<file path="config.mk">
export PLATFORM = asap7
export DESIGN_NAME = y_alu_seq
export DESIGN_NICKNAME = d
export VERILOG_FILES = /design/src/rtl/y_alu_pkg.sv /design/src/rtl/y_mul_seq.sv /design/src/rtl/y_alu_seq.sv
export SDC_FILE = /design/constraint.sdc
export NUM_CORES = 1
export LEC_CHECK = 0
export CORE_ASPECT_RATIO = 0.6
export CORE_MARGIN = 1
export CORE_UTILIZATION = 35
export CORNER = BC
export CTS_CLUSTER_DIAMETER = 25
export CTS_CLUSTER_SIZE = 10
export DETAILED_ROUTE_END_ITERATION = 10
export DONT_BUFFER_PORTS = 1
export GPL_ROUTABILITY_DRIVEN = 0
export PLACE_DENSITY = 0.5
export SETUP_SLACK_MARGIN = 30.0
export SKIP_LAST_GASP = 1
export SLEW_MARGIN = 15
export SYNTH_ARGS = -nofsm -noshare
export SYNTH_HDL_FRONTEND = slang
export SYNTH_SLANG_ARGS = --single-unit
</file>
<file path="constraint.sdc">
# times in ps, capacitances in fF
create_clock -name clk -period 1020 [get_ports clk]
set_input_delay 102 -clock clk [delete_from_list [all_inputs] [get_ports clk]]
set_output_delay 102 -clock clk [all_outputs]
set_load 1 [all_outputs]
</file>
<file path="src/rtl/y_alu_pkg.sv">
// Shared constants for the sequential ALU: op codes, FSM state encoding and default width.
// The MUL op code is only executed when YALU_MUL_EN is defined; otherwise it is reserved.
package y_alu_pkg;

  localparam int YALU_WIDTH = 32;

  localparam logic [2:0] OP_AND = 3'b000;
  localparam logic [2:0] OP_OR  = 3'b001;
  localparam logic [2:0] OP_ADD = 3'b010;
  localparam logic [2:0] OP_MUL = 3'b011;
  localparam logic [2:0] OP_SUB = 3'b110;
  localparam logic [2:0] OP_SLT = 3'b111;

  typedef logic [1:0] state_t;
  localparam state_t ST_IDLE = 2'b00;
  localparam state_t ST_BUSY = 2'b01;
  localparam state_t ST_DONE = 2'b10;

endpackage

</file>
<file path="src/rtl/y_mul_seq.sv">
// Shift-add multiplier returning the low WIDTH bits of the unsigned product, one step per cycle.
// done and product are combinational on the last step so the caller can register the result on that edge.
module y_mul_seq
  import y_alu_pkg::*;
#(
  parameter int WIDTH = YALU_WIDTH
) (
  input  logic             clk,
  input  logic             reset,
  input  logic             start,
  input  logic [WIDTH-1:0] a,
  input  logic [WIDTH-1:0] b,
  output logic             done,
  output logic [WIDTH-1:0] product
);

  localparam int CW = $clog2(WIDTH + 1);

  logic [WIDTH-1:0] mcand_reg;
  logic [WIDTH-1:0] mplier_reg;
  logic [WIDTH-1:0] acc_reg;
  logic [CW-1:0]    cnt_reg;
  logic             run_reg;
  logic [WIDTH-1:0] addend;

  assign addend  = mplier_reg[0] ? mcand_reg : '0;
  assign product = acc_reg + addend;
  // cnt_reg counts completed steps; the WIDTH-th step is the one in flight when it reads WIDTH-1
  assign done    = run_reg && (cnt_reg == CW'(WIDTH - 1));

  always_ff @(posedge clk or posedge reset) begin
    if (reset) begin
      mcand_reg  <= '0;
      mplier_reg <= '0;
      acc_reg    <= '0;
      cnt_reg    <= '0;
      run_reg    <= 1'b0;
    end else if (start) begin
      mcand_reg  <= a;
      mplier_reg <= b;
      acc_reg    <= '0;
      cnt_reg    <= '0;
      run_reg    <= 1'b1;
    end else if (run_reg) begin
      acc_reg    <= product;
      mcand_reg  <= mcand_reg << 1;
      mplier_reg <= mplier_reg >> 1;
      cnt_reg    <= cnt_reg + 1'b1;
      if (done) begin
        run_reg <= 1'b0;
      end
    end
  end

endmodule

</file>
<file path="src/rtl/y_alu_seq.sv">
// Sequential ALU with valid/ready handshakes on both sides; single-cycle logic/arith ops and an
// optional WIDTH-cycle multiply enabled by the YALU_MUL_EN macro (absent: op 011 is reserved).
module y_alu_seq
  import y_alu_pkg::*;
#(
  parameter int WIDTH = YALU_WIDTH
) (
  input  logic             clk,
  input  logic             reset,
  input  logic             in_valid,
  output logic             in_ready,
  input  logic [WIDTH-1:0] a,
  input  logic [WIDTH-1:0] b,
  input  logic [2:0]       op,
  output logic             out_valid,
  input  logic             out_ready,
  output logic [WIDTH-1:0] z,
  output logic             zero,
  output logic             cout,
  output logic             err
);

  state_t           state_reg, state_next;
  logic [WIDTH-1:0] z_reg, z_next;
  logic             zero_reg, zero_next;
  logic             cout_reg, cout_next;
  logic             err_reg, err_next;

  logic             accept;
  logic [WIDTH-1:0] alu_z;
  logic             alu_cout;
  logic             alu_err;
  logic [WIDTH:0]   sum_add;
  logic [WIDTH:0]   sum_sub;
  logic             slt;

  assign in_ready  = (state_reg == ST_IDLE) || ((state_reg == ST_DONE) && out_ready);
  assign accept    = in_valid && in_ready;
  assign out_valid = (state_reg == ST_DONE);

  assign z    = z_reg;
  assign zero = zero_reg;
  assign cout = cout_reg;
  assign err  = err_reg;

`ifdef YALU_MUL_EN
  logic             mul_start;
  logic             mul_done;
  logic [WIDTH-1:0] mul_product;

  assign mul_start = accept && (op == OP_MUL);

  y_mul_seq #(.WIDTH(WIDTH)) u_mul (
    .clk     (clk),
    .reset   (reset),
    .start   (mul_start),
    .a       (a),
    .b       (b),
    .done    (mul_done),
    .product (mul_product)
  );
`else
  logic mul_start;
  assign mul_start = 1'b0;
`endif

  // Subtraction as a + ~b + 1 so the carry out doubles as the "no borrow" flag
  assign sum_add = {1'b0, a} + {1'b0, b};
  assign sum_sub = {1'b0, a} + {1'b0, ~b} + {{WIDTH{1'b0}}, 1'b1};
  assign slt     = $signed(a) < $signed(b);

  always_comb begin
    alu_z    = '0;
    alu_cout = 1'b0;
    alu_err  = 1'b0;
    case (op)
      OP_AND: alu_z = a & b;
      OP_OR:  alu_z = a | b;
      OP_ADD: begin
        alu_z    = sum_add[WIDTH-1:0];
        alu_cout = sum_add[WIDTH];
      end
      OP_SUB: begin
        alu_z    = sum_sub[WIDTH-1:0];
        alu_cout = sum_sub[WIDTH];
      end
      OP_SLT: alu_z = {{(WIDTH-1){1'b0}}, slt};
      default: alu_err = 1'b1;
    endcase
  end

  always_comb begin
    state_next = state_reg;
    z_next     = z_reg;
    zero_next  = zero_reg;
    cout_next  = cout_reg;
    err_next   = err_reg;
    case (state_reg)
      ST_IDLE, ST_DONE: begin
        if (accept) begin
          if (mul_start) begin
            state_next = ST_BUSY;
          end else begin
            state_next = ST_DONE;
            z_next     = alu_z;
            zero_next  = (alu_z == '0);
            cout_next  = alu_cout;
            err_next   = alu_err;
          end
        end else if ((state_reg == ST_DONE) && out_ready) begin
          state_next = ST_IDLE;
        end
      end
`ifdef YALU_MUL_EN
      ST_BUSY: begin
        if (mul_done) begin
          state_next = ST_DONE;
          z_next     = mul_product;
          zero_next  = (mul_product == '0);
          cout_next  = 1'b0;
          err_next   = 1'b0;
        end
      end
`endif
      default: state_next = ST_IDLE;
    endcase
  end

  always_ff @(posedge clk or posedge reset) begin
    if (reset) begin
      state_reg <= ST_IDLE;
      z_reg     <= '0;
      zero_reg  <= 1'b1;
      cout_reg  <= 1'b0;
      err_reg   <= 1'b0;
    end else begin
      state_reg <= state_next;
      z_reg     <= z_next;
      zero_reg  <= zero_next;
      cout_reg  <= cout_next;
      err_reg   <= err_next;
    end
  end

endmodule

</file>
==> report_table.html <==
<table>
<tr><th>Metric</th><th>Value</th></tr>
<tr><th colspan="2">Run</th></tr>
<tr><td>Maximum capacitance violations</td><td>0</td></tr>
<tr><th colspan="2">Routing</th></tr>
<tr><td>Routed length per instance</td><td>3.240 um</td></tr>
<tr><td>Mean number of vias per cell</td><td>8.953</td></tr>
<tr><td>Vias after detailed routing</td><td>9669</td></tr>
<tr><td>M4 WL</td><td>484 um</td></tr>
<tr><td>M3 routed wirelength</td><td>1216 um</td></tr>
<tr><td>M2 wire length</td><td>1718 um</td></tr>
<tr><td>Number of DRC markers in iteration 0</td><td>271</td></tr>
<tr><td>DRC violation count after routing</td><td>0</td></tr>
<tr><td>Total wire length after detailed routing</td><td>3499 um</td></tr>
<tr><td>Number of detailed-routing iterations run before antenna repair</td><td>4</td></tr>
<tr><td>Post-route ant nets</td><td>0</td></tr>
<tr><th colspan="2">Power and ir drop</th></tr>
<tr><td>Cell Int Power</td><td>179.5 uW</td></tr>
<tr><td>Total power draw</td><td>295.6 uW</td></tr>
<tr><td>Ratio of total power to cell area</td><td>2583 nW/um^2</td></tr>
<tr><td>Part of the power in registers</td><td>20.4%</td></tr>
<tr><td>Leakage power</td><td>74.24 nW</td></tr>
<tr><td>Clock share of power</td><td>16.1%</td></tr>
<tr><td>Worst IR drop on VDD</td><td>802.3 uV</td></tr>
<tr><td>Sw Ratio</td><td>39.23%</td></tr>
<tr><td>Combinational fraction of design power</td><td>63.5%</td></tr>
<tr><td>Net switching component of the power</td><td>115.9 uW</td></tr>
<tr><th colspan="2">GRT</th></tr>
<tr><td>Aggregate global-route resource usage</td><td>9.893%</td></tr>
<tr><td>Number of global-route vias before repair</td><td>7896</td></tr>
<tr><td>Global-route wire length before repair</td><td>4991 um</td></tr>
<tr><td>Maximum number of pins on one net before global-route repair</td><td>45</td></tr>
<tr><td>Total grt overflow</td><td>0</td></tr>
<tr><th colspan="2">Critical path</th></tr>
<tr><td>Worst setup slack for register-to-register paths</td><td>712 ps</td></tr>
<tr><td>Kind of critical path</td><td>in2reg</td></tr>
<tr><td>Depth of the worst register-to-register path</td><td>9</td></tr>
<tr><td>Most common cell on crit path</td><td>AND4x1_ASAP7_75t_R</td></tr>
<tr><td>CP peak stage delay</td><td>36 ps</td></tr>
<tr><td>Sort of element at the start of the critical path</td><td>input pin</td></tr>
<tr><td>Arr. time, crit path</td><td>487 ps</td></tr>
<tr><td>Required time worst endpoint</td><td>1041 ps</td></tr>
<tr><td>Critical path cell sequence</td><td>XNOR2x2 &gt; AND4x1 &gt; AND4x2 &gt; OA211x2 &gt; AOI21x1 &gt; AO31x2 &gt; MAJx2 &gt; AOI21x1 &gt; AO21x1 &gt; FAx1 &gt; AND4x1 &gt; NOR3x1 &gt; AND4x1 &gt; AND4x2 &gt; AND5x1 &gt; AND4x1 &gt; AND5x1 &gt; AO22x2</td></tr>
<tr><td>Source of the worst register-to-register timing path</td><td>state_reg[1]</td></tr>
<tr><td>Nature of the critical path endpoint</td><td>register</td></tr>
<tr><td>Beginning of the critical path</td><td>b[16]</td></tr>
<tr><td>Capture point of the worst reg-to-reg path</td><td>zero</td></tr>
<tr><td>Crit path max-delay cell type</td><td>AND4x1_ASAP7_75t_R</td></tr>
<tr><td>Top fanout value on the critical path</td><td>10</td></tr>
<tr><th colspan="2">Clock tree</th></tr>
<tr><td>Clock tree from TritonCTS</td><td>done</td></tr>
<tr><td>Post-CTS setup-driven buffer insertion count</td><td>0</td></tr>
<tr><td>H-tree levels</td><td>2</td></tr>
<tr><td>Clock Sink Count</td><td>36</td></tr>
<tr><td>Cts repair resizes</td><td>0</td></tr>
<tr><td>Post-CTS Hold Fix Bufs</td><td>0</td></tr>
<tr><td>Clock-pin slew on the worst setup and hold paths</td><td>11 ps</td></tr>
<tr><td>Root buffer cell</td><td>BUFx8_ASAP7_75t_R</td></tr>
<tr><td>Insertion delay to the later sink of the worst-skew pair</td><td>35 ps</td></tr>
<tr><td>Max Root-Sink Buffers</td><td>2</td></tr>
<tr><td>Number of buffers added by the clock tree synthesis step</td><td>5</td></tr>
<tr><th colspan="2">Synth</th></tr>
<tr><td>Post-synthesis share of cell area spent on and, or, nand and nor gates</td><td>25.75%</td></tr>
<tr><td>Synth Warn #</td><td>1</td></tr>
<tr><td>Fraction of synthesized cell area in xor and xnor cells</td><td>11.06%</td></tr>
<tr><td>Prevailing post-synth register cell</td><td>DFFASRHQNx1_ASAP7_75t_R</td></tr>
<tr><td>Cell area after synthesis</td><td>115.1 um^2</td></tr>
<tr><td>Area share of fa/ha/maj cells after synthesis</td><td>8.402%</td></tr>
<tr><td>Post-synthesis async set-or-reset flop share</td><td>100.0%</td></tr>
<tr><td>Fraction of the mapped netlist area in compound gates</td><td>33.24%</td></tr>
<tr><td>Post-synthesis cell count</td><td>1002</td></tr>
<tr><td>Sequential share of the synthesized area</td><td>11.86%</td></tr>
<tr><td>Avg Synthesized Cell Area</td><td>0.1148 um^2</td></tr>
<tr><td>Count of unique library cells instantiated by Yosys</td><td>49</td></tr>
<tr><td>Largest family of logic cells by synthesized area</td><td>compound AO/OA/AOI/OAI gates</td></tr>
<tr><td>Post-synthesis sequential element count</td><td>36</td></tr>
<tr><th colspan="2">STA</th></tr>
<tr><td>Slew at the pin closest to its max-slew limit</td><td>173.2 ps</td></tr>
<tr><td>Setup repair after global routing missed its margin</td><td>no</td></tr>
<tr><td>Worst slew margin</td><td>45.87%</td></tr>
<tr><td>Post-layout minimum cycle time</td><td>466.0 ps</td></tr>
<tr><td>Final hold violation count</td><td>0</td></tr>
<tr><td>Final number of max-transition violations</td><td>0</td></tr>
<tr><td>Worst clock skew on the final layout</td><td>1.213 ps</td></tr>
<tr><td>Share of the clock period used by the worst path after layout</td><td>45.68%</td></tr>
<tr><td>Post-Route Setup TNS</td><td>0 ps</td></tr>
<tr><td>Hold Slack</td><td>42.61 ps</td></tr>
<tr><td>Max Fclk</td><td>2146 MHz</td></tr>
<tr><td>Final number of setup-violating endpoints</td><td>0</td></tr>
<tr><td>Minimum setup slack in the final design</td><td>554.0 ps</td></tr>
<tr><th colspan="2">Cells and area</th></tr>
<tr><td>Number of flip-flops in the largest register</td><td>32</td></tr>
<tr><td>Antenna cells</td><td>0</td></tr>
<tr><td>Synth-to-layout area growth</td><td>-0.5580%</td></tr>
<tr><td>Non-filler cells in the finished layout</td><td>1080</td></tr>
<tr><td>Post-Layout Inst Area</td><td>114.4 um^2</td></tr>
<tr><td>Share of cells above drive strength 1</td><td>42.02%</td></tr>
<tr><td>Total Nets Final</td><td>1052</td></tr>
<tr><td>Post-Route Utilization</td><td>35.62%</td></tr>
<tr><th colspan="2">Floorplan</th></tr>
<tr><td>Placeable Area</td><td>321.2 um^2</td></tr>
<tr><td>Die width</td><td>25.41 um</td></tr>
<tr><td>Die footprint</td><td>407.6 um^2</td></tr>
<tr><td>Die height</td><td>16.04 um</td></tr>
<tr><td>Top-level port count</td><td>108</td></tr>
<tr><td>Starting density of the core</td><td>35.82%</td></tr>
<tr><td>Core Rows</td><td>51</td></tr>
<tr><th colspan="2">Placed design</th></tr>
<tr><td>IO buf count</td><td>0</td></tr>
<tr><td>Worst-case setup slack after placement</td><td>519.7 ps</td></tr>
<tr><td>Number of placed instances with taps included</td><td>1073</td></tr>
<tr><td>Detailed Place HPWL</td><td>2864 um</td></tr>
<tr><td>Placed cell area</td><td>113.2 um^2</td></tr>
<tr><th colspan="2">Min path</th></tr>
<tr><td>Startpoint of the most critical hold path</td><td>z[18]</td></tr>
<tr><td>WHS Endpoint</td><td>z[18]</td></tr>
<tr><td>Type of the worst min-delay path</td><td>reg2reg</td></tr>
<tr><td>Depth of the worst hold-timing path</td><td>1</td></tr>
<tr><th colspan="2">Run status</th></tr>
<tr><td>Outcome</td><td>complete, no violations</td></tr>
</table>
[logic make-up after synthesis]
logic type | count (synthesis)
AND/OR/NAND/NOR | 324
AO/OA/AOI/OAI | 318
buffers and inverters | 172
adder cells (fa/ha/maj) | 72
XOR/XNOR | 79
other | 1
flip-flops | 36
[how the worst max path moves through the flow]
| stage | end | slack, ps |
|---|---|---|
| CTS | zero | 556 |
| floorplan | zero | 516 |
| global route | zero | 544 |
| finish | zero | 554 |
| detailed placement | zero | 520 |
| global placement | zero | 524 |
[synthesized netlist by cell type (5+ instances only)]
| master | count | area (um^2) |
|---|---|---|
| AOI21x1_ASAP7_75t_R | 38 | 4.432 |
| OA31x2_ASAP7_75t_R | 5 | 1.094 |
| AO31x2_ASAP7_75t_R | 5 | 1.166 |
| AO221x1_ASAP7_75t_R | 24 | 3.499 |
| AND5x1_ASAP7_75t_R | 6 | 0.6998 |
| OA22x2_ASAP7_75t_R | 6 | 0.8748 |
| AO22x1_ASAP7_75t_R | 7 | 0.9185 |
| NAND2x1_ASAP7_75t_R | 58 | 5.074 |
| OA211x2_ASAP7_75t_R | 36 | 4.199 |
| AND4x1_ASAP7_75t_R | 18 | 1.837 |
| BUFx3_ASAP7_75t_R | 5 | 0.4374 |
| OA21x2_ASAP7_75t_R | 51 | 5.205 |
| AOI221x1_ASAP7_75t_R | 8 | 1.633 |
| BUFx2_ASAP7_75t_R | 46 | 3.353 |
| INVx1_ASAP7_75t_R | 103 | 4.505 |
| XNOR2x2_ASAP7_75t_R | 50 | 8.019 |
| OAI21x1_ASAP7_75t_R | 9 | 1.050 |
| BUFx8_ASAP7_75t_R | 8 | 1.400 |
| AO21x1_ASAP7_75t_R | 84 | 7.348 |
| AO32x1_ASAP7_75t_R | 16 | 1.866 |
| MAJx2_ASAP7_75t_R | 69 | 9.054 |
| AND3x1_ASAP7_75t_R | 36 | 3.149 |
| OR3x1_ASAP7_75t_R | 23 | 2.012 |
| BUFx6f_ASAP7_75t_R | 8 | 1.166 |
| AND2x2_ASAP7_75t_R | 112 | 9.798 |
| AOI211x1_ASAP7_75t_R | 10 | 1.750 |
| XOR2x2_ASAP7_75t_R | 25 | 4.010 |
| DFFASRHQNx1_ASAP7_75t_R | 36 | 13.65 |
| OR2x2_ASAP7_75t_R | 20 | 1.750 |
| NOR2x1_ASAP7_75t_R | 31 | 2.712 |
| AND4x2_ASAP7_75t_R | 5 | 0.5832 |
[worst max-delay path: cells and delay by family]
family / cells / cell delay [ps]
AOI/OAI and AO/OA: 6 / 88
xor gates and xnor gates: 1 / 30
and+or+nand+nor: 9 / 227
adders and majority gates: 2 / 35
[placed cells by master (no fill, tap or decap), drive strengths merged, types with 8 or more instances in the layout]
cell       synthesis  final
OR2               23     23
OA21              51     51
AND3              36     36
AOI211            10     10
DFFASRHQN         36     36
OAI21              9      9
AO22               8      8
XNOR2             54     54
TIEHI              1     36
BUF               69     10
AND2             112    112
OR3               25     25
OA211             36     36
XOR2              25     25
AOI221             8      8
AOI21             38     38
AO21              84     84
AND4              23     23
MAJ               69     69
NOR2              31     31
INV              103    103
NAND2             58     58
AO221             28     28
AO32              16     16
[layer usage]
layer	track usage, %	share of wire, %
M7	0	0
M5	1.412	2.3
M3	14.03	35
M2	29.40	49
M4	4.157	14
M6	0	0
[power by group through the flow]
stage	sequential, mW	combinational [mW]	clock (mW)
final	0.0602	0.188	0.0476
after global routing	0.0606	0.195	0.0499
after CTS	0.0602	0.187	0.0483
after detailed placement	0.0612	0.186	0
after global placement	0.0611	0.187	0
after floorplan	0.0608	0.179	0
[area by class of cell]
cell class	instances	area (um^2)
multi-input combinational	793	90.26
tap	102	2.974
timing repair buffer	3	0.2624
inverter	103	4.505
fill	1624	206.8
tie	36	1.575
sequential	36	13.65
clock buffer	7	1.181
(Power assumes the default switching activity.)
